===== config.mk =====
export PLATFORM = asap7
export DESIGN_NAME = ram_stream_reader
export DESIGN_NICKNAME = d
export VERILOG_FILES = /design/src/rtl/ram_stream_reader.sv
export SDC_FILE = /design/constraint.sdc
export NUM_CORES = 1
export LEC_CHECK = 0
export ABC_AREA = 0
export BUFFER_PORTS_ARGS = -buffer_cell BUFx2_ASAP7_75t_R
export CAP_MARGIN = 20
export CELL_PAD_IN_SITES_DETAIL_PLACEMENT = 1
export CELL_PAD_IN_SITES_GLOBAL_PLACEMENT = 2
export CORE_ASPECT_RATIO = 0.8
export CORE_UTILIZATION = 34
export CORNER = BC
export CTS_CLUSTER_DIAMETER = 40
export DETAILED_ROUTE_END_ITERATION = 8
export GPL_TIMING_DRIVEN = 0
export PLACE_DENSITY_LB_ADDON = 0.1
export SLEW_MARGIN = 20
export SYNTH_ARGS = -nofsm -noshare
export SYNTH_HDL_FRONTEND = slang
export SYNTH_SLANG_ARGS = --single-unit

===== constraint.sdc =====
# times in ps, capacitances in fF
create_clock -name clk -period 200 [get_ports clk]
set_clock_uncertainty 10 [all_clocks]
set_input_delay 20 -clock clk [delete_from_list [all_inputs] [get_ports clk]]
set_output_delay 20 -clock clk [all_outputs]
set_load 2 [all_outputs]

===== src/rtl/ram_stream_reader.sv =====
// Streams a burst of words out of a single-port RAM onto a valid/ready output.
// Optional o_last output is enabled by defining RAM_STREAM_READER_LAST_EN.
module ram_stream_reader #(
  parameter int RAM_ADDR_WIDTH = 8,
  parameter int RAM_DATA_WIDTH = 32
) (
  input  logic                      clk,
  input  logic                      rst_n,
  input  logic                      i_req_valid,
  output logic                      o_req_ready,
  input  logic [RAM_ADDR_WIDTH-1:0] i_req_addr,
  input  logic [RAM_ADDR_WIDTH:0]   i_req_len,
  output logic [RAM_ADDR_WIDTH-1:0] o_ram_addr,
  input  logic [RAM_DATA_WIDTH-1:0] i_ram_rd_data,
  output logic                      o_valid,
  input  logic                      i_ready,
  output logic [RAM_DATA_WIDTH-1:0] o_data,
  output logic                      o_busy,
`ifdef RAM_STREAM_READER_LAST_EN
  output logic                      o_last,
`endif
  output logic                      o_done
);

  localparam int LEN_W = RAM_ADDR_WIDTH + 1;

  typedef enum logic [1:0] {
    IDLE  = 2'd0,
    READ  = 2'd1,
    DRAIN = 2'd2
  } state_t;

  state_t                    state;
  state_t                    state_next;
  logic                      accept;
  logic                      load;
  logic                      xfer;
  logic [RAM_ADDR_WIDTH-1:0] addr_cnt;
  logic [LEN_W-1:0]          rem_cnt;

  assign xfer        = o_valid && i_ready;
  assign o_ram_addr  = addr_cnt;
  assign o_req_ready = (state == IDLE);
  assign o_busy      = (state != IDLE);

  // State register
  always_ff @(posedge clk or negedge rst_n) begin
    if (!rst_n) begin
      state <= IDLE;
    end else begin
      state <= state_next;
    end
  end

  // Next-state and load decision; a load only happens when the output slot is free or draining
  always_comb begin
    state_next = state;
    accept     = 1'b0;
    load       = 1'b0;
    case (state)
      IDLE: begin
        if (i_req_valid) begin
          accept = 1'b1;
          if (i_req_len != LEN_W'(0)) begin
            state_next = READ;
          end else begin
            state_next = DRAIN;
          end
        end else begin
          state_next = IDLE;
        end
      end
      READ: begin
        if ((!o_valid || i_ready) && (rem_cnt != LEN_W'(0))) begin
          load = 1'b1;
          if (rem_cnt == LEN_W'(1)) begin
            state_next = DRAIN;
          end else begin
            state_next = READ;
          end
        end else begin
          state_next = READ;
        end
      end
      DRAIN: begin
        if (!o_valid || i_ready) begin
          state_next = IDLE;
        end else begin
          state_next = DRAIN;
        end
      end
      default: begin
        state_next = IDLE;
      end
    endcase
  end

  // Address/length counters, output word register and completion pulse
  always_ff @(posedge clk or negedge rst_n) begin
    if (!rst_n) begin
      addr_cnt <= {RAM_ADDR_WIDTH{1'b0}};
      rem_cnt  <= {LEN_W{1'b0}};
      o_data   <= {RAM_DATA_WIDTH{1'b0}};
      o_valid  <= 1'b0;
      o_done   <= 1'b0;
    end else begin
      o_done <= (state == DRAIN) && (state_next == IDLE);
      if (accept) begin
        addr_cnt <= i_req_addr;
        rem_cnt  <= i_req_len;
      end else if (load) begin
        addr_cnt <= addr_cnt + RAM_ADDR_WIDTH'(1);
        rem_cnt  <= rem_cnt - LEN_W'(1);
      end else begin
        addr_cnt <= addr_cnt;
        rem_cnt  <= rem_cnt;
      end
      if (load) begin
        o_data  <= i_ram_rd_data;
        o_valid <= 1'b1;
      end else if (xfer) begin
        o_valid <= 1'b0;
      end else begin
        o_valid <= o_valid;
      end
    end
  end

`ifdef RAM_STREAM_READER_LAST_EN
  // Tag the word loaded while one word remains; held with o_data under backpressure
  always_ff @(posedge clk or negedge rst_n) begin
    if (!rst_n) begin
      o_last <= 1'b0;
    end else if (load) begin
      o_last <= (rem_cnt == LEN_W'(1));
    end else if (xfer) begin
      o_last <= 1'b0;
    end else begin
      o_last <= o_last;
    end
  end
`endif

endmodule

==> summary.txt, run 1 <==
Status
  – Outcome: finished, violations left
  – Violated checks: negative hold slack

STA
  – Endpoints failing hold: 2
  – Period minus WS final: 195.7 ps
  – Peak Freq: 5109 MHz
  – Fin Setup TNS: 0 ps
  – RSZ-0062 raised after global routing: no
  – Worst hold margin: -1.190 ps
  – Pins Over Slew Limit: 0
  – Worst Max-Slew Pin Slew: 181.7 ps
  – Setup violators final: 0
  – Fin crit share: 97.86%
  – Relative slew margins: 43.23%
  – Final WS setup: 4.283 ps

Synthesis
  – Register area share after synthesis: 47.95%
  – Mapped Area: 41.90 sq um
  – Post-synthesis simple-gate area fraction: 23.83%
  – Synth Instances: 298
  – Synth Flop Type: DFFASRHQNx1
  – Post-synthesis xor/xnor area fraction: 0%
  – Adder-Cell Fraction of Synth Area: 0%
  – Mean post-synth cell area: 0.1406 sq um
  – Largest family of logic cells by synthesized area: simple AND/OR/NAND/NOR gates
  – Synth cell types: 36
  – Compound-Gate Fraction of Synth Area: 18.82%
  – FFs w/ async S/R, synth: 100.0%
  – Yosys reg bits: 53
  – YS warnings: 1

Power
  – Pwr dens: 30,140 nW/um^2
  – Comb pwr share: 51.0%
  – Leakage power: 31.16 nW
  – Net Sw Frac: 36.99%
  – Sw power: 0.6866 mW
  – Power, Total: 1.856 mW
  – Worst vdd ir: 5.685 mV
  – Seq pwr share: 37.1%
  – Cell Int Power: 1.170 mW
  – Clock power frac: 11.9%

Routing
  – DR iter-0 viols: 88
  – Vias/cell: 6.059
  – WL/cell: 1.861 microns
  – ANT nets after route: 0
  – # DRC: 0
  – WL final: 1.165 mm
  – First-pass DRT Iterations: 3
  – Via count: 3,793

Floorplanning
  – Total core area: 120.2 sq um
  – Total die area: 171.9 sq um
  – Die Height: 11.93 microns
  – Row Count: 36
  – Initial Util: 34.86%
  – Die extent in x: 14.41 microns
  – IO Count: 97

Global route
  – Tot GR Track Use: 8.553%
  – First-pass GRT wire length: 1.874 mm
  – Largest net degree at the start of global routing: 54
  – Grt ovf: 0
  – Vias in the first global route: 3,908

Critical path
  – Critical Path AT: 219 ps
  – CP Data Required Time: 223 ps
  – Crit start category: flip-flop
  – CP max stage cell: DFFASRHQNx1
  – Cell Chain, Critical Path: AND5x2 > AND2x4 > BUFx6f > OR3x2 > AO31x2
  – Critical Path End Type: flip-flop
  – Crit path largest cell delay: 54 ps
  – Crit Path Max Fanout: 10
  – Critical path type: flip-flop to flip-flop

Finish
  – Layout Nets: 606
  – Core Util, Final: 51.24%
  – Cell area after layout: 61.59 sq um
  – P&R area growth vs syn: 46.97%
  – Share of layout cells above drive strength 1: 47.47%
  – # diodes: 0

Clocking
  – Max clock buf depth: 2
  – Skew-Pair Late Insertion Delay: 45 ps
  – CTS Sinks: 53
  – CTS tree: built
  – Clk pin slew, worst setup/hold paths: 22 ps
  – CTS Buf Count: 5
  – Root Driver: BUFx4
  – Htree depth: 2

Hold path
  – Hold Path Class: input port to async pin

Place
  – Detailed Place HPWL: 793.7 microns
  – Port bufs: 96
  – Pre-CTS setup slack: -0.009770 ps
  – Placer's final routability congestion estimate: 0.5290
  – Placed Area: 53.28 sq um

Job
  – Max-capacitance violation count: 0
[layout by cell type, fill, tap and decap left out, drive strengths merged]
master / count
OA211: 8
DFFASRHQN: 53
OA22: 1
TIEHI: 53
NOR2: 1
OAI21: 6
OA21: 2
OR5: 4
AND2: 12
AO22: 1
AND3: 39
AO31: 5
AO21: 40
OR2: 7
NAND2: 13
AND4: 4
OR3: 12
AOI21: 1
INV: 51
AO221: 2
NAND3: 1
AND5: 3
BUF: 221
AO32: 1
OAI22: 4
OR4: 9
[critical path, delay by kind of cell, from the launching register on]
kind	cells	cell delay, ps
simple gates	3	78
buf+inv	1	17
compound gates	1	16
flops	1	54
[cell type report]
class                           instances  area [sq um]
Inverter                               50         2.216
Timing Repair Buffer                  196         14.42
Tap cell                               72         2.100
Multi-Input combinational cell        176         17.88
Sequential cell                        53         20.09
Clock inverter                          1       0.07290
Buffer                                 18         1.735
Fill cell                             924         58.61
Clock buffer                            7        0.7582
Tie cell                               53         2.318
[stage by stage]
stage / hold WS, ps / std cells
after floorplan: -6.904 / 350
after global placement: 25.11 / 518
after detailed placement: 25.00 / 518
after CTS: 0.3176 / 621
after global routing: 0.4608 / 626
final: -1.190 / 626
[worst paths after layout]
path / startpoint / endpoint / slack (ps) / cells past startpoint
worst max-delay path: rem_cnt[7] / o_ram_addr[4] / 4 / 5
worst min-delay path: rst_n / o_ram_addr[5] / -1 / 1
worst max register to register: rem_cnt[7] / o_ram_addr[4] / 4 / 5
worst min register to register: o_data[11] / o_data[11] / 38 / 2
max in group asynchronous: rst_n / o_data[2] / 145 / 1
min in group clk: i_req_addr[5] / o_ram_addr[5] / 1 / 5
[per-layer routing]
metal / track usage (%) / vias to the layer above / wire length [microns]
M7: 0 / - / 0
M6: 0 / 0 / 0
M3: 16.67 / 194 / 522
M2: 19.91 / 2060 / 503
M1: - / 1476 / -
M5: 2.494 / 0 / 59
M4: 2.782 / 63 / 80
[power groups by stage]
stage,clock network [mW],registers [mW],logic [mW]
6_report,0.221,0.689,0.946
5_1_grt,0.236,0.699,0.993
4_1_cts,0.228,0.695,0.926
3_5_place_dp,0,0.717,0.853
3_3_place_gp,0,0.714,0.849
2_1_floorplan,0,0.698,0.629
[cells by family (layout without fill, tap and decap cells)]
logic type / Yosys count / in the layout
AOI/OAI and AO/OA: 71 / 71
buffers and inverters: 68 / 272
DFF: 53 / 53
other: 1 / 53
and+or+nand+nor: 105 / 105
[registers in the layout (all words and copies together) (netlist names)]
register and flops:
o_data 32, o_done 1, o_ram_addr 8, o_valid 1, rem_cnt 9, state 2
[timing repair]
item,in CTS,in global routing
setup buffers,4,5
setup endpoints to repair,5,17
hold endpoints to repair,50,0
pin swaps,0,2
resized for setup,0,2
hold buffers,91,0
[synth_stat cells, types with 3 or more instances]
library cell  count  area, sq um
AND2x2           11       0.9623
OAI22x1           4       0.5832
OA211x2           8       0.9331
OR2x2             7       0.6124
OAI21x1           6       0.6998
OR4x1             9       0.9185
AND4x1            3       0.3062
BUFx3             4       0.3499
NAND2x1          12        1.050
DFFASRHQNx1      53        20.09
AO31x2            5        1.166
OR3x1            11       0.9623
AO21x1           40        3.499
OR5x1             4       0.4666
BUFx6f            3       0.4374
AND3x1           38        3.324
BUFx2             9       0.6561
INVx1            49        2.143
Note: power is estimated with default switching activity, not from simulation.
==> run 2, diff against run 1 <==
CORE_MARGIN = 2   (was unset)
CORE_UTILIZATION = 35   (was 34)
CTS_BUF_LIST = BUFx4_ASAP7_75t_R   (was unset)
==> run 2 against run 1 <==
Utilization up 2.3 points. Fmax down 0.71%. Setup slack got worse by 1.4 ps. Sequential cell count unchanged. Critical path type unchanged. Hold slack better by 2.1 ps. Via count rose by 3.2%. Largest power group unchanged. The flow now finishes without violations. Total power shrank 0.70%. Largest cell class unchanged. Clock power is 6% lower. Sequential power increased by 1%.
==> summary.txt, run 2 (synthesis results as in run 1) <==
Critical path
  – CP max stage cell: DFFASRHQNx1
  – Crit path largest cell delay: 54 ps
  – Reg2Reg Setup Slack: 3 ps
  – Reg2Reg Depth: 5
  – Critical path type: flip-flop to flip-flop
  – Cell Chain, Critical Path: AND5x2 > AND2x4 > BUFx12f > OR3x2 > AO31x2
  – CP startpoint: rem_cnt[5]
  – Critical Path End Type: flip-flop
  – Critical Path AT: 220 ps
  – Crit start category: flip-flop
  – R2r startpoint: rem_cnt[5]
  – R2r endpoint: o_ram_addr[4]
  – CP endpoint: o_ram_addr[4]
  – CP Data Required Time: 223 ps
  – Crit Path Max Fanout: 10

Floorplanning
  – IO Count: 97
  – Total core area: 114.8 sq um
  – Initial Util: 36.50%
  – Die extent in x: 16.23 microns
  – Total die area: 223.8 sq um
  – Row Count: 35
  – Die Height: 13.79 microns

Clocking
  – CTS Sinks: 53
  – Max clock buf depth: 2
  – Root Driver: BUFx4
  – Htree depth: 2
  – CTS Buf Count: 5
  – Skew-Pair Late Insertion Delay: 45 ps
  – CTS tree: built
  – Clk pin slew, worst setup/hold paths: 22 ps

STA
  – Setup violators final: 0
  – Final WS setup: 2.890 ps
  – Fin crit share: 98.55%
  – Peak Freq: 5073 MHz
  – Pins Over Slew Limit: 0
  – Period minus WS final: 197.1 ps
  – Relative slew margins: 35.55%
  – Fin Setup TNS: 0 ps
  – Worst Max-Slew Pin Slew: 206.2 ps
  – Worst hold margin: 0.8755 ps
  – Endpoints failing hold: 0

Power
  – Pwr dens: 29,990 nW/um^2
  – Power, Total: 1.843 mW
  – Worst vdd ir: 5.410 mV
  – Leakage power: 31.18 nW

Global route
  – GRT M4 Usage: 3.404%
  – Grt ovf: 0
  – First-pass GRT wire length: 1.992 mm
  – Vias in the first global route: 3,830
  – Global Route M3 Usage: 13.24%
  – Largest net degree at the start of global routing: 54
  – M2 Use GR: 14.69%
  – Busiest grt layer: M2
  – Tot GR Track Use: 6.864%

Finish
  – Non-Filler Instances: 623
  – # diodes: 0
  – Max FFs per register: 32
  – Cell area after layout: 61.47 sq um
  – Commonest non-fill, non-tap cell in the layout: BUFx2
  – Most frequent cells in the layout: 196 x BUFx2, 53 x DFFASRHQNx1, 53 x TIEHIx1
  – Share of layout cells above drive strength 1: 47.38%
  – P&R area growth vs syn: 46.69%
  – Layout Nets: 605
  – Largest reg by FF count: o_data
  – Core Util, Final: 53.54%

Place
  – Port bufs: 96
  – Placed Area: 53.22 sq um
  – Placed insts: 516
  – Placer's final routability congestion estimate: 0.5437
  – Detailed Place HPWL: 919.7 microns
  – Pre-CTS setup slack: 2.423 ps

Hold path
  – Hold_sp: i_req_len[8]
  – Hold Path Class: input port to flip-flop
  – Hold Crit Depth: 5

Routing
  – # DRC: 0
  – WL final: 1.280 mm
  – ANT nets after route: 0
  – Vias/cell: 6.286
  – First-pass DRT Iterations: 4
  – DR iter-0 viols: 70
  – WL/cell: 2.055 microns
  – Via count: 3,916

Status
  – Outcome: completed

Job
  – Max-capacitance violation count: 0
run 2: cell types whose count changed in the layout (fill, tap and decap cells not counted):
cell | previous run | this run
BUFx6f | 4 | 3
BUFx4 | 5 | 6
BUFx12f | 0 | 1
BUFx2 | 197 | 196
INVx2 | 0 | 1
BUFx3 | 12 | 11
BUFx8 | 1 | 0
run 2: worst max-delay path, delay by kind of cell, from the launching register on:
kind	cells	cell delay [ps]
flops	1	54
buf+inv	1	16
simple gates	3	80
compound gates	1	16
run 2: worst min path at each step:
stage / slack [ps] / endpoint
3_5_place_dp: 26 / rem_cnt[8]
3_3_place_gp: 25 / o_ram_addr[5]
5_1_grt: 0.2 / rem_cnt[8]
4_1_cts: 0.1 / rem_cnt[8]
6_report: 0.9 / rem_cnt[8]
2_1_floorplan: -7 / o_data[0]
run 2: repair_timing:
item,4_1_cts,5_1_grt
hold buffers,91,1
endpoints found under the hold margin,50,3
gates resized for setup,1,3
endpoints found under the setup margin,4,21
pin swaps,1,3
setup buffers,0,7
run 2: cell type report:
type                            instances  area (sq um)
Sequential cell                        53         20.09
Timing Repair Buffer                  195         14.32
Tie cell                               53         2.318
Fill cell                             911         53.35
Buffer                                 18         1.866
Tap cell                               70         2.041
Inverter                               50         2.216
Clock buffer                            6        0.6124
Multi-Input combinational cell        176         17.88
Clock inverter                          2        0.1312
run 2: routing by layer:
| metal | wire [microns] | share of wire, % | vias up |
|---|---|---|---|
| M5 | 66 | 5.2 | 0 |
| M7 | 0 | 0 | - |
| M3 | 592 | 46 | 208 |
| M4 | 130 | 10 | 62 |
| M6 | 0 | 0 | 0 |
| M1 | - | - | 1474 |
| M2 | 491 | 38 | 2172 |
run 2: report_power, final:
group	total [mW]	internal [mW]	switching (mW)
combinational	0.940	0.489	0.450
clock	0.207	0.0768	0.130
sequential	0.697	0.587	0.110
total	1.84	1.15	0.690
==> run 3, diff against run 2 <==
CORE_UTILIZATION = 34   (was 35)
CTS_BUF_LIST = unset   (was BUFx4_ASAP7_75t_R)
==> run 3 against run 2 <==
The flow now finishes with violations (negative hold slack). First-iteration DRC count increased by 81%. Design area fell by 0.45%. Critical path depth unchanged. Utilization shrank 2.4 points. Clock power rose by 4%. Combinational power decreased by 1%. Critical path type unchanged. Via count decreased by 1.9%.
==> summary.txt, run 3 (synthesis results as in run 1) <==
Clocking
  – CTS Sinks: 53
  – Htree depth: 2
  – Max clock buf depth: 2
  – Root Driver: BUFx4
  – Clk pin slew, worst setup/hold paths: 22 ps
  – CTS Buf Count: 5
  – CTS tree: built
  – Skew-Pair Late Insertion Delay: 44 ps

Floorplanning
  – Total die area: 228.6 sq um
  – Initial Util: 35.01%
  – Die extent in x: 16.41 microns
  – Row Count: 36
  – Die Height: 13.93 microns
  – IO Count: 97
  – Total core area: 119.7 sq um

Global route
  – Largest net degree at the start of global routing: 54
  – Vias in the first global route: 3,747
  – Grt ovf: 0
  – First-pass GRT wire length: 1.957 mm
  – Tot GR Track Use: 6.679%

Routing
  – WL/cell: 2.045 microns
  – Via count: 3,841
  – DR iter-0 viols: 127
  – ANT nets after route: 0
  – M3 WL: 568 microns
  – WL M2: 498 microns
  – M4 wire len: 135 microns
  – First-pass DRT Iterations: 4
  – Vias/cell: 6.185
  – WL final: 1.270 mm
  – # DRC: 0

Finish
  – # diodes: 0
  – Fill cells: 920
  – Largest reg by FF count: o_data
  – Layout Nets: 602
  – P&R area growth vs syn: 46.03%
  – Max FFs per register: 32
  – Commonest non-fill, non-tap cell in the layout: BUFx2
  – Most frequent cells in the layout: 196 x BUFx2, 53 x DFFASRHQNx1, 53 x TIEHIx1
  – Non-Filler Instances: 621
  – Share of layout cells above drive strength 1: 47.18%

STA
  – Fin crit share: 99.04%
  – Setup violators final: 0
  – Endpoints failing hold: 6
  – Peak Freq: 5049 MHz
  – Pins Over Slew Limit: 0
  – Relative slew margins: 42.36%
  – Worst hold margin: -3.852 ps
  – Period minus WS final: 198.1 ps
  – Worst Max-Slew Pin Slew: 184.4 ps

Place
  – Port bufs: 96
  – Placed insts: 518
  – Placer's final routability congestion estimate: 0.5500
  – Detailed Place HPWL: 902.2 microns

Critical path
  – Crit Path Max Fanout: 4
  – CP Data Required Time: 232 ps
  – Crit start category: flip-flop
  – Critical path type: flip-flop to flip-flop
  – Critical Path End Type: flip-flop
  – Critical Path AT: 230 ps

Job
  – Max-capacitance violation count: 0

Power
  – Leakage power: 30.89 nW
  – Pwr dens: 30,100 nW/um^2
  – Worst vdd ir: 5.300 mV

Hold path
  – Hold Path Class: input port to async pin

Status
  – Outcome: finished, violations left
  – Violated checks: negative hold slack
## run 3: cell types whose count changed in the layout (fill, tap and decap cells not counted)
cell and delta:
OR4x1 -1, BUFx3 -2, BUFx12f -1, INVx2 -1
BUFx4 -1, OR4x2 +1, INVx3 -1, BUFx8 +1
BUFx6f +1
## run 3: power breakdown
part | leakage (nW) | switching, mW | internal (mW)
logic | 24.1 | 0.448 | 0.482
registers | 6.17 | 0.110 | 0.586
clock network | 0.576 | 0.126 | 0.0895
total | 30.9 | 0.684 | 1.16
## run 3: per-layer routing
metal	GRT usage, %	up-vias	part of all wire (%)
M6	0	0	0
M4	3.303	64	11
M5	2.332	0	5.4
M3	12.49	227	45
M2	14.70	2083	39
M7	0	-	0
M1	-	1467	-
## run 3: timing repair
item,CTS,global route
hold buffers,90,0
gates cloned,0,0
pin swaps,1,1
setup buffers,0,6
hold endpoints to repair,50,0
gates resized for setup,1,2
endpoints found under the setup margin,5,15
## run 3: worst max-delay path, stage by stage (launching register included)
cell,delay [ps]
DFFASRHQNx1,54
AND5x2,33
BUFx3,16
OR4x2,38
OR3x1,25
AO31x2,16
## run 3: layout make-up
type | instances | area, sq um | area share, %
Tap cell | 72 | 2.100 | 3.431
Buffer | 18 | 1.735 | 2.835
Multi-Input combinational cell | 176 | 17.89 | 29.24
Clock buffer | 7 | 0.7582 | 1.239
Sequential cell | 53 | 20.09 | 32.83
Inverter | 50 | 2.216 | 3.622
Timing Repair Buffer | 192 | 14.08 | 23.02
Tie cell | 53 | 2.318 | 3.788
## run 3: worst paths after layout
path	cells after the start	end	slack (ps)	start
worst min-delay path	1	o_data[7]	-4	rst_n
worst max register to register	5	rem_cnt[4]	2	rem_cnt[5]
worst min register to register	2	o_data[23]	38	o_data[23]
min in group clk	5	o_ram_addr[5]	1	i_req_addr[5]
max in group asynchronous	1	o_data[27]	143	rst_n
worst max-delay path	5	rem_cnt[4]	2	rem_cnt[5]
## run 3: through the flow
step	cell area (sq um)	power [mW]	worst slack [ps]	setup TNS [ps]	utilization, %
after CTS	60.62	1.828	0.06724	0	50.66
after global placement	53.28	1.569	1.073	0	44.52
after global routing	61.19	1.912	-0.2755	-0.2755	51.13
after floorplan	44.18	1.327	17.93	0	-
after detailed placement	53.28	1.579	-0.4318	-0.4318	44.52
final	61.19	1.842	1.924	0	51.13
